## config.mk

```make
export PLATFORM = ihp-sg13g2
export DESIGN_NAME = silife_gen_sched_flat
export DESIGN_NICKNAME = d
export VERILOG_FILES = /design/src/rtl/silife_gen_sched_if.sv /design/src/rtl/silife_gen_sched.sv /design/src/flat_wrapper.sv
export SDC_FILE = /design/constraint.sdc
export NUM_CORES = 1
export LEC_CHECK = 0
export ABC_AREA = 0
export BUFFER_PORTS_ARGS = -buffer_cell sg13g2_buf_2
export CAP_MARGIN = 15
export CELL_PAD_IN_SITES_DETAIL_PLACEMENT = 2
export CELL_PAD_IN_SITES_GLOBAL_PLACEMENT = 2
export CORE_MARGIN = 20
export CORE_UTILIZATION = 37
export DETAILED_ROUTE_END_ITERATION = 7
export PLACE_DENSITY_LB_ADDON = 0.15
export SKIP_LAST_GASP = 1
export SYNTH_ARGS = -nofsm -noshare
export SYNTH_HDL_FRONTEND = slang
export SYNTH_SLANG_ARGS = --single-unit
export TNS_END_PERCENT = 10
```

## constraint.sdc

```tcl
create_clock -name clk -period 2.4 [get_ports clk]
set_input_delay 0 -clock clk [delete_from_list [all_inputs] [get_ports clk]]
set_output_delay 0 -clock clk [all_outputs]
set_load 0.01 [all_outputs]
```

## src/rtl/silife_gen_sched_if.sv

```systemverilog
// Control/status bundle between the Life matrix controller and the generation scheduler.
interface silife_gen_sched_if #(
  parameter int unsigned PERIOD_WIDTH = 24,
  parameter int unsigned GEN_WIDTH    = 32
);
  logic                    i_run;
  logic                    i_step;
  logic [PERIOD_WIDTH-1:0] i_period;
  logic [GEN_WIDTH-1:0]    i_max_gens;
  logic                    i_busy;
  logic                    i_clear_count;
  logic                    o_enable;
  logic [GEN_WIDTH-1:0]    o_gen_count;
  logic                    o_running;
  logic                    o_done;

  modport master (
    output i_run, i_step, i_period, i_max_gens, i_busy, i_clear_count,
    input  o_enable, o_gen_count, o_running, o_done
  );

  modport slave (
    input  i_run, i_step, i_period, i_max_gens, i_busy, i_clear_count,
    output o_enable, o_gen_count, o_running, o_done
  );
endinterface

```

## src/rtl/silife_gen_sched.sv

```systemverilog
// Generation scheduler: paces single-cycle matrix enable pulses, free-running or single-step.
// Optional generation limit / DONE state enabled by defining SILIFE_GEN_LIMIT_EN.
module silife_gen_sched #(
  parameter int unsigned PERIOD_WIDTH = 24,
  parameter int unsigned GEN_WIDTH    = 32
) (
  input logic               clk,
  input logic               reset,
  silife_gen_sched_if.slave bus
);

  typedef enum logic [2:0] {StIdle, StWait, StHold, StStep, StDone} state_e;

  state_e                  state_q, state_d;
  logic [PERIOD_WIDTH-1:0] cnt_q, cnt_d;
  logic [GEN_WIDTH-1:0]    gen_q, gen_d;
  logic                    from_wait_q, from_wait_d;
  logic [GEN_WIDTH-1:0]    gen_base, gen_inc;
  logic                    limit_hit;

  // A clear coinciding with STEP restarts the count from zero before the increment.
  assign gen_base = bus.i_clear_count ? '0 : gen_q;
  assign gen_inc  = gen_base + GEN_WIDTH'(1);

`ifdef SILIFE_GEN_LIMIT_EN
  assign limit_hit = (bus.i_max_gens != '0) && (gen_inc == bus.i_max_gens);
`else
  logic unused_max_gens;
  assign unused_max_gens = ^bus.i_max_gens;
  assign limit_hit       = 1'b0;
`endif

  always_ff @(posedge clk or posedge reset) begin
    if (reset) begin
      state_q     <= StIdle;
      cnt_q       <= '0;
      gen_q       <= '0;
      from_wait_q <= 1'b0;
    end else begin
      state_q     <= state_d;
      cnt_q       <= cnt_d;
      gen_q       <= gen_d;
      from_wait_q <= from_wait_d;
    end
  end

  always_comb begin
    state_d     = state_q;
    cnt_d       = cnt_q;
    gen_d       = bus.i_clear_count ? '0 : gen_q;
    from_wait_d = from_wait_q;
    unique case (state_q)
      StIdle: begin
        if (bus.i_run) begin
          state_d = StWait;
          cnt_d   = bus.i_period;
        end else if (bus.i_step) begin
          from_wait_d = 1'b0;
          state_d     = bus.i_busy ? StHold : StStep;
        end
      end
      StWait: begin
        if (!bus.i_run) begin
          state_d = StIdle;
        end else if (cnt_q <= PERIOD_WIDTH'(1)) begin
          from_wait_d = 1'b1;
          state_d     = bus.i_busy ? StHold : StStep;
        end else begin
          cnt_d = cnt_q - PERIOD_WIDTH'(1);
        end
      end
      StHold: begin
        // Only a free-running hold may be abandoned; a requested single step waits for busy.
        if (from_wait_q && !bus.i_run) begin
          state_d = StIdle;
        end else if (!bus.i_busy) begin
          state_d = StStep;
        end
      end
      StStep: begin
        gen_d = gen_inc;
        cnt_d = bus.i_period;
        if (limit_hit) begin
          state_d = StDone;
        end else if (bus.i_run) begin
          state_d = StWait;
        end else begin
          state_d = StIdle;
        end
      end
      StDone: begin
        if (bus.i_clear_count || !bus.i_run) begin
          state_d = StIdle;
        end
      end
      default: state_d = StIdle;
    endcase
  end

  always_comb begin
    bus.o_enable    = (state_q == StStep);
    bus.o_running   = (state_q == StWait) || (state_q == StHold) || (state_q == StStep);
    bus.o_gen_count = gen_q;
`ifdef SILIFE_GEN_LIMIT_EN
    bus.o_done      = (state_q == StDone);
`else
    bus.o_done      = 1'b0;
`endif
  end

endmodule

```

## src/flat_wrapper.sv

```systemverilog
// flat-port wrapper written by rule: the top's interface ports become plain ports
module silife_gen_sched_flat 
#(
  parameter int unsigned PERIOD_WIDTH = 24,
  parameter int unsigned GEN_WIDTH    = 32
)
  (clk, reset, bus_i_run, bus_i_step, bus_i_period, bus_i_max_gens, bus_i_busy, bus_i_clear_count, bus_o_enable, bus_o_gen_count, bus_o_running, bus_o_done);
  silife_gen_sched_if #(.PERIOD_WIDTH(PERIOD_WIDTH), .GEN_WIDTH(GEN_WIDTH)) bus_i ();
  input logic clk;
  input logic reset;
  input wire logic [$bits(bus_i.i_run)-1:0] bus_i_run;
  input wire logic [$bits(bus_i.i_step)-1:0] bus_i_step;
  input wire logic [$bits(bus_i.i_period)-1:0] bus_i_period;
  input wire logic [$bits(bus_i.i_max_gens)-1:0] bus_i_max_gens;
  input wire logic [$bits(bus_i.i_busy)-1:0] bus_i_busy;
  input wire logic [$bits(bus_i.i_clear_count)-1:0] bus_i_clear_count;
  output wire logic [$bits(bus_i.o_enable)-1:0] bus_o_enable;
  output wire logic [$bits(bus_i.o_gen_count)-1:0] bus_o_gen_count;
  output wire logic [$bits(bus_i.o_running)-1:0] bus_o_running;
  output wire logic [$bits(bus_i.o_done)-1:0] bus_o_done;
  assign bus_i.i_run = bus_i_run;
  assign bus_i.i_step = bus_i_step;
  assign bus_i.i_period = bus_i_period;
  assign bus_i.i_max_gens = bus_i_max_gens;
  assign bus_i.i_busy = bus_i_busy;
  assign bus_i.i_clear_count = bus_i_clear_count;
  assign bus_o_enable = bus_i.o_enable;
  assign bus_o_gen_count = bus_i.o_gen_count;
  assign bus_o_running = bus_i.o_running;
  assign bus_o_done = bus_i.o_done;
  silife_gen_sched #(.PERIOD_WIDTH(PERIOD_WIDTH), .GEN_WIDTH(GEN_WIDTH)) u_core (.clk(clk), .reset(reset), .bus(bus_i));
endmodule
```

Yosys cells after proc, flatten, opt, wreduce, memory -nomap -nowiden:

Index checks and enable logic that the tools add are counted.

* output and inout bits: 35
* latch bits: 0
* word-level logic and storage cells: 53
* RAM bits: 0
* bits in read-only memories: 0
* bits in registers: 60
* memories kept: 0
* input bits: 62

* reduce and logical (&&, ||, !) cells: 11
* magnitude comparators: 1
* equal/unequal tests: 14
* add/subtract/negate cells: 2
* bitwise logic cells: 0
* mux-type cells: 21
* div/mod/pow operators: 0
* shift-type cells: 0
* multipliers: 0

Operator list (number)
* 24-bit two-way mux: 3
* 24-bit case mux with 3 select lines: 1
* 32-bit two-way mux: 2
* 32-bit by 1-bit adder with 32-bit output, second input constant: 1
* 24-bit by 1-bit <= comparator with 1-bit output, second input constant: 1
* 24-bit by 1-bit subtractor with 24-bit output, second input constant: 1
* 3-bit two-way mux: 7
* 3-bit case mux with 5 select lines: 1
* 2-bit inequality test, second input constant: 5
* 4-bit AND reduction: 2
* 3-bit by 2-bit == test with 1-bit output, second input constant: 2
* 1-bit two-way mux: 6
* 3-bit by 2-bit inequality test with 1-bit output, second input constant: 2
* 5-bit AND reduction: 1
* 2-bit by 1-bit inequality test with 1-bit output, second input constant: 2
* 3-bit by 1-bit == test with 1-bit output, second input constant: 1
* 3-bit == test, second input constant: 1
* 3-bit zero test: 1
* 1-bit logical OR: 3
* 3-bit inequality test, second input constant: 1
* 3-bit nonzero test: 1
* 1-bit case mux with 2 select lines: 1
* 2-bit nonzero test: 1
* 1-bit logical AND: 1
* 1-bit zero test: 1

Longest topological paths before layout:

Gate-level depths: netlist of run 1.

* depth after elaboration: 4
* depth in mapped cells: 9
* depth with buffers taken out: 6

Worst setup path after synthesis of run 1:

OpenSTA, ideal clock, no wires.

* path type: reg-to-reg
* start: register u_core.cnt_q[15]
* end: register u_core.cnt_q[20]
* setup time: 0.129 ns
* cell stages (with the launch flop): 9
* buffers on the path: 2
* arrival: 1.186 ns
* slack: 1.086 ns
* clock period less this slack: 1.314 ns
* data required time: 2.271 ns
* cell sequence: dfrbpq_1 or3_1 nor4_2 nand3_1 buf_4 o21ai_1 buf_4 o21ai_1 o21ai_1

* longest elaborated chain between the ends: 4
* elaborated cells between the ends (all ways): 7
* those cells by class: add/sub (1); order compare (1); eq/ne (1); mux (3); reduce/logical (1)

RTL lines
* start: declaration: RTL line silife_gen_sched.sv:15 `logic [PERIOD_WIDTH-1:0] cnt_q, cnt_d;`
* start signal: assignment: RTL line silife_gen_sched.sv:41 `cnt_q <= cnt_d;`
* 24-bit by 1-bit subtractor with 24-bit output: RTL line silife_gen_sched.sv:69 `cnt_d = cnt_q - PERIOD_WIDTH'(1);`
* 24-bit two-way mux: RTL line silife_gen_sched.sv:65 `end else if (cnt_q <= PERIOD_WIDTH'(1)) begin`
* 24-bit two-way mux: RTL line silife_gen_sched.sv:63 `if (!bus.i_run) begin`
* 24-bit case mux with 3 select lines: RTL line silife_gen_sched.sv:52 `unique case (state_q)`

Parallel ways exist; a longest one is shown, timed or not. The select of a mux whose other input is x is not followed.
A chain may end at the register's enable or synchronous reset.

Final worst setup path of run 1:

* start: register u_core.state_q[0]
* end: register u_core.gen_q[27], in the netlist u_core.bus.o_gen_count[27]

* longest elaborated chain between the ends: 2

RTL lines
* start: declaration: RTL line silife_gen_sched.sv:14 `state_e state_q, state_d;`
* start signal: assignment: RTL line silife_gen_sched.sv:35 `state_q <= StIdle;`
* start signal: assignment: RTL line silife_gen_sched.sv:40 `state_q <= state_d;`
* 3-bit by 2-bit == test with 1-bit output: RTL line silife_gen_sched.sv:52
* 32-bit two-way mux: RTL line silife_gen_sched.sv:52
* via u_core.gen_d[27]: RTL line silife_gen_sched.sv:16 `logic [GEN_WIDTH-1:0] gen_q, gen_d;`
* end signal: assignment: RTL line silife_gen_sched.sv:42 `gen_q <= gen_d;`
* end: declaration: RTL line silife_gen_sched.sv:16

The timed path passes the listed nets, and every way through them passes these cells.

==> out/results.ini, run 1 <==
[power_and_ir_drop]
ir_drop_mv = 3.85
power_density_mw_per_mm2 = 401
p_leak_nw = 551

[yosys]
synth_nets = 444
synth_area_leaders = dfrbpq_1 (48%), o21ai_1 (7.1%), xor2_1 (5.3%)
synth-seq-cells = 59
synth_cell_types = 32
yosysSeqAreaShare = 0.479
synth_top_flop_cell = dfrbpq_1
synth_most_common_cell = dfrbpq_1
netlist.area_leader.share = 0.479
synth_warnings = 1
netlist_instances = 382
synth_area_per_cell_um2 = 15.8
syn-cell-area_mm2 = 0.00603
yosys.area.top_type = dfrbpq_1
ys_top_cells_by_count = dfrbpq_1 (59), o21ai_1 (47), nor2_1 (43)

[die]
ios = 97
die_x_um = 168
die_h_um = 168
tapCellCount = 0
die_area_mm2 = 0.0281
core_area_mm2 = 0.0159
rows = 33
start_util = 0.380

[drt]
wl_per_cell_um = 29.5
dr_wl_metal4_um = 317
dr_wl_metal3_mm = 6.00
dr.pass1.iters = 4
vias = 3128
drc = 0
ant_nets = 0
drtIter0Drc = 166
viasPerCell = 6.16
dr.max_layer_used = Metal4
routed_wl_mm = 15.0
drt-metal2-wl_mm = 8.66

[placement]
routabilityCongestion = 0.503
place.port_buffers = 63
dp_hpwl_mm = 10.9
place_ws_ns = 0.652

[sta]
setup_ws_ns = 0.614
drv_fanout = 1
setup_tns_ns = 0
fin_crit_sh = 0.744
fin_worst_skew_ns = 0.00302
relSlewSlack = 0.846
holdWs_ns = 0.0283
worstMarginPinSlew_ns = 0.387
rsz0062_at_grt = no
fmax_ghz = 0.560
finalHoldViolCount = 0
finalMaxSlewViolations = 0
post-route-min-period_ns = 1.79
finalSetupViolCount = 0

[hold_path]
hold_class = in2async

[grt]
grtUsageTotal = 0.0732
grt_pass1_vias = 3408
overflow = 0
grt_max_degree = 17
grt_pass1_wl_mm = 23.6
antenna_found_initial = 0

[cts]
cts_hold_buf = 30
cts_inserted_buffers = 17
cts_sinks = 59
clk_pin_slew_worst_paths_ns = 0.03
ctsResizeCount = 0
clkLatencyLatePin_ns = 0.33
htree_levels = 4
cts_buffer_depth = 2
post-cts-setup-buffers = 0
cts-root-buf = buf_4
tritoncts = built

[outcome]
violations = max-fanout violations
outcome = finished with violations

[cells_and_area]
fin_nets = 567
syn2layout_area_growth_pct = 24.9
fill_cells = 1030
drive_gt1_frac = 0.173
antennaDiodeCount = 0
post-route-util = 0.475

[setup_path]
r2r_end = u_core.bus.o_gen_count[27]
crit_required_ns = 2.61
rrSetupSlack_ns = 0.61
worstPathArrival_ns = 1.99
cp_max_fo = 8
r2r-start = u_core.state_q[0]
crit_path_end_kind = flip-flop
setup.worst_path.class = reg2reg
worstSetupStartpointType = flip-flop
worst_r2r_path_depth = 7

[run]
drv_cap = 0

==> flip-flops by register name (all words and copies together), names as in the netlist <==
name / count
u_core.from_wait_q: 1
u_core.bus.o_gen_count: 32
u_core.state_q: 2
u_core.cnt_q: 24
==> layout by cell type, fill, tap and decap left out, types with 8 or more instances in the layout <==
master	n
nand4_1	15
buf_2	63
buf_8	16
a21oi_1	22
dlygate4sd3_1	30
nor3_1	8
nand2_1	26
inv_1	18
o21ai_1	47
nand3_1	23
a22oi_1	12
dfrbpq_1	59
buf_1	32
nand2b_1	12
nor2_1	43
xnor2_1	9
xor2_1	22
==> layout make-up <==
| cell class | count | area (um2) | share of cell area |
|---|---|---|---|
| clock buffer | 17 | 392 | 0.0520 |
| clock inverter | 5 | 27.2 | 0.00361 |
| inverter | 13 | 70.8 | 0.00939 |
| multi-input combinational | 288 | 2860 | 0.379 |
| sequential | 59 | 2890 | 0.383 |
| tie | 1 | 7.26 | 0.000963 |
| timing repair buffer | 125 | 1290 | 0.172 |
==> routing by layer <==
metal   vias up  global-route usage
Metal1     1628                   -
Metal2     1463               0.201
Metal3       37               0.102
Metal4        0             0.00242
Metal5        -                   0
==> power breakdown <==
group,switching (mW),internal [mW],total (mW)
Combinational,0.306,0.201,0.507
Sequential,0.132,1.58,1.71
Clock,0.295,0.507,0.803
==> critical path, cell delays in order, from the launching register on <==
cell and delay, ns:
dfrbpq_1 0.24, nand2_1 0.14, or4_1 0.34, nor4_2 0.33, buf_1 0.23, nand4_1 0.18
xor2_1 0.15, nor2_1 0.06
==> how the worst max path moves through the flow <==
stage                      start                    endpoint  slack (ns)  cells past startpoint
2_1_floorplan   u_core.cnt_q[15]            u_core.cnt_q[20]        1.09                      8
3_3_place_gp   u_core.state_q[0]  u_core.bus.o_gen_count[27]        0.74                      7
5_1_grt        u_core.state_q[0]  u_core.bus.o_gen_count[27]        0.48                      7
6_report       u_core.state_q[0]  u_core.bus.o_gen_count[27]        0.61                      7
4_1_cts        u_core.state_q[0]  u_core.bus.o_gen_count[27]        0.58                      7
3_5_place_dp   u_core.state_q[0]  u_core.bus.o_gen_count[27]        0.65                      7
==> logic make-up (layout without fill, tap and decap cells) <==
logic type	after synthesis	count (layout)	synth area share
compound gates	85	85	0.134
buf+inv	34	160	0.0466
xor+xnor	31	31	0.0746
flops	59	59	0.479
simple gates	172	172	0.265
other cells	1	1	0.00120
==> through the flow <==
| stage | power (mW) | instance area [um2] | instances |
|---|---|---|---|
| after CTS | 3.04 | 7540 | 508 |
| after global placement | 2.16 | 6630 | 456 |
| final | 3.02 | 7540 | 508 |
| after global routing | 3.16 | 7540 | 508 |
| after detailed placement | 2.19 | 6630 | 456 |
| after floorplan | 2.01 | 6030 | 382 |
No activity file was read; power rests on OpenSTA's default activity.
==> run 2: changes to the inputs <==
- CORE_UTILIZATION: 37 -> 34
- clock period: 2.4 -> 1.8 ns (I/O delays scaled with it)
==> run 2 against run 1 <==
Effect of this change: the run still ends with max-fanout violations unresolved; routed wire length down 1.4%; critical path depth unchanged; via count about the same; total power up 33%; worst setup slack worse by 0.48 ns; register-to-register slack worse by 0.48 ns; critical endpoint is now u_core.state_q[1]; largest cell class unchanged.
==> out/results.ini, run 2 (synthesis gave the netlist of run 1 again) <==
[die]
die_area_mm2 = 0.0300
core_area_mm2 = 0.0171
rows = 34
ios = 97
tapCellCount = 0
die_h_um = 173
start_util = 0.353
die_x_um = 173

[power_and_ir_drop]
switching_share = 0.241
seqPwrFrac = 0.566
finalPower_mw = 4.04
p_int_mw = 3.06
p_leak_nw = 621
power.switching_uw = 973
power_frac_comb = 0.169
clkPwrFrac = 0.265
power_density_mw_per_mm2 = 530
ir_drop_mv = 8.41

[cells_and_area]
post-route-util = 0.446
fin_nets = 578
fin_area_mm2 = 0.00762
multiInputGateArea_mm2 = 0.00286
syn2layout_area_growth_pct = 26.3
final_cell_mix = buf_2 (67), dfrbpq_1 (59), o21ai_1 (47), nor2_1 (43), buf_1 (39)
mostFrequentLayoutCell = buf_2
instances_no_fill = 519
fill_cells = 1149
antennaDiodeCount = 0
drive_gt1_frac = 0.177
largest_reg_flops = 32
seq_area_mm2 = 0.00289

[cts]
ctsResizeCount = 0
cts-root-buf = buf_4
clk_pin_slew_worst_paths_ns = 0.03
cts_buffer_depth = 2
cts_sinks = 59
post-cts-setup-buffers = 0
htree_levels = 4
clkLatencyLatePin_ns = 0.33
cts_inserted_buffers = 17
tritoncts = built

[placement]
routabilityCongestion = 0.518
place_ws_ns = 0.300
dp_hpwl_mm = 11.3
dp_cells = 467
placed_cell_area_mm2 = 0.00672
place.port_buffers = 63

[sta]
fin_crit_sh = 0.926
drv_fanout = 1
fmax_ghz = 0.600
setup_ws_ns = 0.133
finalSetupViolCount = 0
finalHoldViolCount = 0
post-route-min-period_ns = 1.67
fin_worst_skew_ns = 0.00300
holdWs_ns = 0.0216
relSlewSlack = 0.874
rsz0062_at_grt = no
setup_tns_ns = 0
worstMarginPinSlew_ns = 0.315
finalMaxSlewViolations = 0

[setup_path]
worstSetupStartpointType = flip-flop
setup.worst_path.class = reg2reg
crit_required_ns = 2.02
cp_max_fo = 5
worstPathArrival_ns = 1.88
crit_path_end_kind = flip-flop

[hold_path]
hold_class = in2async

[drt]
wl_per_cell_um = 28.4
vias = 3131
viasPerCell = 6.03
ant_nets = 0
routed_wl_mm = 14.8
drc = 0
dr.pass1.iters = 4
drtIter0Drc = 117

[outcome]
outcome = finished with violations
violations = max-fanout violations

[grt]
grt_pass1_wl_mm = 23.6
overflow = 0
grtUsageTotal = 0.0686
grt_max_degree = 17
grt_pass1_vias = 3500
antenna_found_initial = 0

[run]
drv_cap = 0

[run 2: repair_timing]
action                                  CTS  global route
endpoints found under the hold margin    32             0
endpoints found under the setup margin    0             0
hold buffers                             30             0
[run 2: critical path, cell delays in order (launching register included)]
cell and delay [ns]:
dfrbpq_1 0.21, or3_1 0.23, nor4_2 0.22, and3_1 0.18, buf_1 0.17, nand3_1 0.11, o21ai_1 0.05, dlygate4sd3_1 0.38
[run 2: worst paths after layout]
kind	endpoint	from	slack [ns]	cells after the start
max reg2reg	u_core.state_q[1]	u_core.cnt_q[15]	0.13	7
min reg2reg	u_core.cnt_q[21]	u_core.cnt_q[21]	0.29	2
min in group clk	u_core.bus.o_gen_count[2]	bus_i_clear_count	0.21	3
max in group asynchronous	u_core.bus.o_gen_count[26]	reset	1.21	4
max	u_core.state_q[1]	u_core.cnt_q[15]	0.13	7
min	u_core.bus.o_gen_count[14]	reset	0.02	2
[run 2: routing by layer]
layer	wire, um	track usage	share of wire	up-vias
Metal2	8450	0.180	0.57	1459
Metal5	0	0	0	-
Metal3	6190	0.103	0.42	20
Metal1	-	-	-	1652
Metal4	128	0.00105	0.0087	0
[run 2: final cells by class]
cell class | instances | area share
tie cells | 1 | 0.000952
clock buffers | 17 | 0.0514
clock inverters | 5 | 0.00357
multi-input cells | 288 | 0.375
flip-flops and latches | 59 | 0.379
repair buffers | 136 | 0.181
inverters | 13 | 0.00928
[run 2: power groups by stage]
| stage | clock network, mW | logic, mW | registers (mW) |
|---|---|---|---|
| 2_1_floorplan | 0 | 0.434 | 2.25 |
| 3_3_place_gp | 0 | 0.603 | 2.30 |
| 3_5_place_dp | 0 | 0.631 | 2.30 |
| 4_1_cts | 1.10 | 0.679 | 2.29 |
| 5_1_grt | 1.16 | 0.768 | 2.31 |
| 6_report | 1.07 | 0.680 | 2.29 |
==> run 3: changes to the inputs <==
- CTS_BUF_LIST: not set -> sg13g2_buf_16
- PLACE_DENSITY: not set -> 0.89
- PLACE_DENSITY_LB_ADDON: 0.15 -> not set
==> run 3 against run 2 <==
Effect of this change: non-clock buffer count down 28; routed wire length grew 5.5%; via count about the same; global-route usage rose by 0.40 points; cell count is 5.4% lower; clock power is 75% higher; first-iteration DRC count grew 15%; sequential cell count did not move; maximum frequency grew 0.88%; critical path depth grew 3; total power up 19%; die area stayed put; the flow still finishes with violations (max-fanout violations); largest power group unchanged.
==> out/results.ini, run 3 (synthesis gave the netlist of run 1 again) <==
[sta]
fin_worst_skew_ns = 0.00857
setup_ws_ns = 0.147
finalMaxSlewViolations = 0
finalHoldViolCount = 0
rsz0062_at_grt = no
fmax_ghz = 0.605
post-route-min-period_ns = 1.65
drv_fanout = 1
setup_tns_ns = 0
worstMarginPinSlew_ns = 0.365
finalSetupViolCount = 0
fin_crit_sh = 0.918
relSlewSlack = 0.854

[setup_path]
setup.worst_path.class = in2reg
r2r_end = u_core.bus.o_gen_count[23]
r2r-start = u_core.bus.o_gen_count[10]
rrSetupSlack_ns = 0.20
worstSetupStartpointType = primary input
cp_max_fo = 8
crit_path_end_kind = flip-flop
worst_r2r_path_depth = 7
crit_required_ns = 1.89
worstPathArrival_ns = 1.74

[die]
die_x_um = 173
rows = 34
ios = 97
core_area_mm2 = 0.0171
die_area_mm2 = 0.0300
tapCellCount = 0
die_h_um = 173
start_util = 0.353

[power_and_ir_drop]
ir_drop_mv = 5.94
finalPower_mw = 4.82
power_density_mw_per_mm2 = 636
p_leak_nw = 630

[grt]
antenna_found_initial = 0
overflow = 0
grt_pass1_wl_mm = 24.5
grt_pass1_vias = 3391
grt_max_degree = 17
grtUsageTotal = 0.0726

[placement]
dp_cells = 464
routabilityCongestion = 0.519
dp_hpwl_mm = 11.7
place.port_buffers = 63
place_ws_ns = 0.194

[cells_and_area]
mostFrequentLayoutCell = buf_2
antennaDiodeCount = 0
syn2layout_area_growth_pct = 25.5
drive_gt1_frac = 0.187
fin_nets = 550
post-route-util = 0.443
instances_no_fill = 491
final_cell_mix = buf_2 (67), dfrbpq_1 (59), o21ai_1 (47), nor2_1 (43), buf_1 (36)
largest_reg_flops = 32

[drt]
routed_wl_mm = 15.6
viasPerCell = 6.37
drtIter0Drc = 134
drt-metal2-wl_mm = 9.09
wl_per_cell_um = 31.7
dr.pass1.iters = 4
ant_nets = 0
drc = 0
dr_wl_metal4_um = 160
vias = 3130
dr_wl_metal3_mm = 6.32

[outcome]
outcome = finished with violations
violations = max-fanout violations

[cts]
cts-root-buf = buf_16
post-cts-setup-buffers = 0
clkLatencyLatePin_ns = 0.22
clk_pin_slew_worst_paths_ns = 0.02
tritoncts = built
cts_inserted_buffers = 17
ctsResizeCount = 0
htree_levels = 4
cts_buffer_depth = 2
cts_sinks = 59

[hold_path]
worstHoldPathCells = 3
holdPathEnd = u_core.cnt_q[15]
min_from = bus_i_period[15]
hold_class = in2reg

[run]
drv_cap = 0

run 3: report_power, final:
group          total (mW)  switching [mW]  internal, mW
Sequential           2.29           0.176          2.11
Combinational       0.656           0.416         0.240
Clock                1.87           0.501          1.37
run 3: worst max-delay path by stage:
stage               cells after the start              start                          to
global route                           10  bus_i_clear_count  u_core.bus.o_gen_count[27]
floorplan                               8   u_core.cnt_q[15]            u_core.cnt_q[20]
finish                                 10  bus_i_clear_count  u_core.bus.o_gen_count[23]
global placement                        7   u_core.cnt_q[15]            u_core.cnt_q[13]
detailed placement                      7  u_core.state_q[0]  u_core.bus.o_gen_count[23]
CTS                                    10  bus_i_clear_count  u_core.bus.o_gen_count[23]
run 3: repair_timing:
action                     in CTS  in global routing
hold buffers                    5                  0
setup endpoints to repair       0                  0
hold endpoints to repair        6                  0
run 3: per-stage QoR:
step	cell area, um2	hold WS (ns)
2_1_floorplan	6030	0.0988
3_3_place_gp	6690	0.190
3_5_place_dp	6690	0.197
4_1_cts	7570	0.00858
5_1_grt	7570	0.00528
6_report	7570	0.0180
run 3: routing by layer:
metal,up-vias,GRT usage,share of wire
Metal1,1598,-,-
Metal3,46,0.103,0.41
Metal2,1484,0.200,0.58
Metal5,-,0,0.00026
Metal4,2,0,0.010
run 3: critical path: stages:
cell	delay, ns
dlygate4sd3_1	0.36
buf_2	0.13
buf_1	0.13
nor2b_1	0.11
nand4_1	0.17
nor4_2	0.28
buf_2	0.20
nand4_1	0.15
xor2_1	0.13
nor2_1	0.07
run 3: layout make-up:
| cell class | instances | area [um2] |
|---|---|---|
| fillers | 1125 | 9510 |
| multi-input cells | 288 | 2860 |
| inverters | 13 | 70.8 |
| clock buffers | 17 | 771 |
| repair buffers | 108 | 951 |
| clock inverters | 5 | 27.2 |
| tie cells | 1 | 7.26 |
| flip-flops and latches | 59 | 2890 |
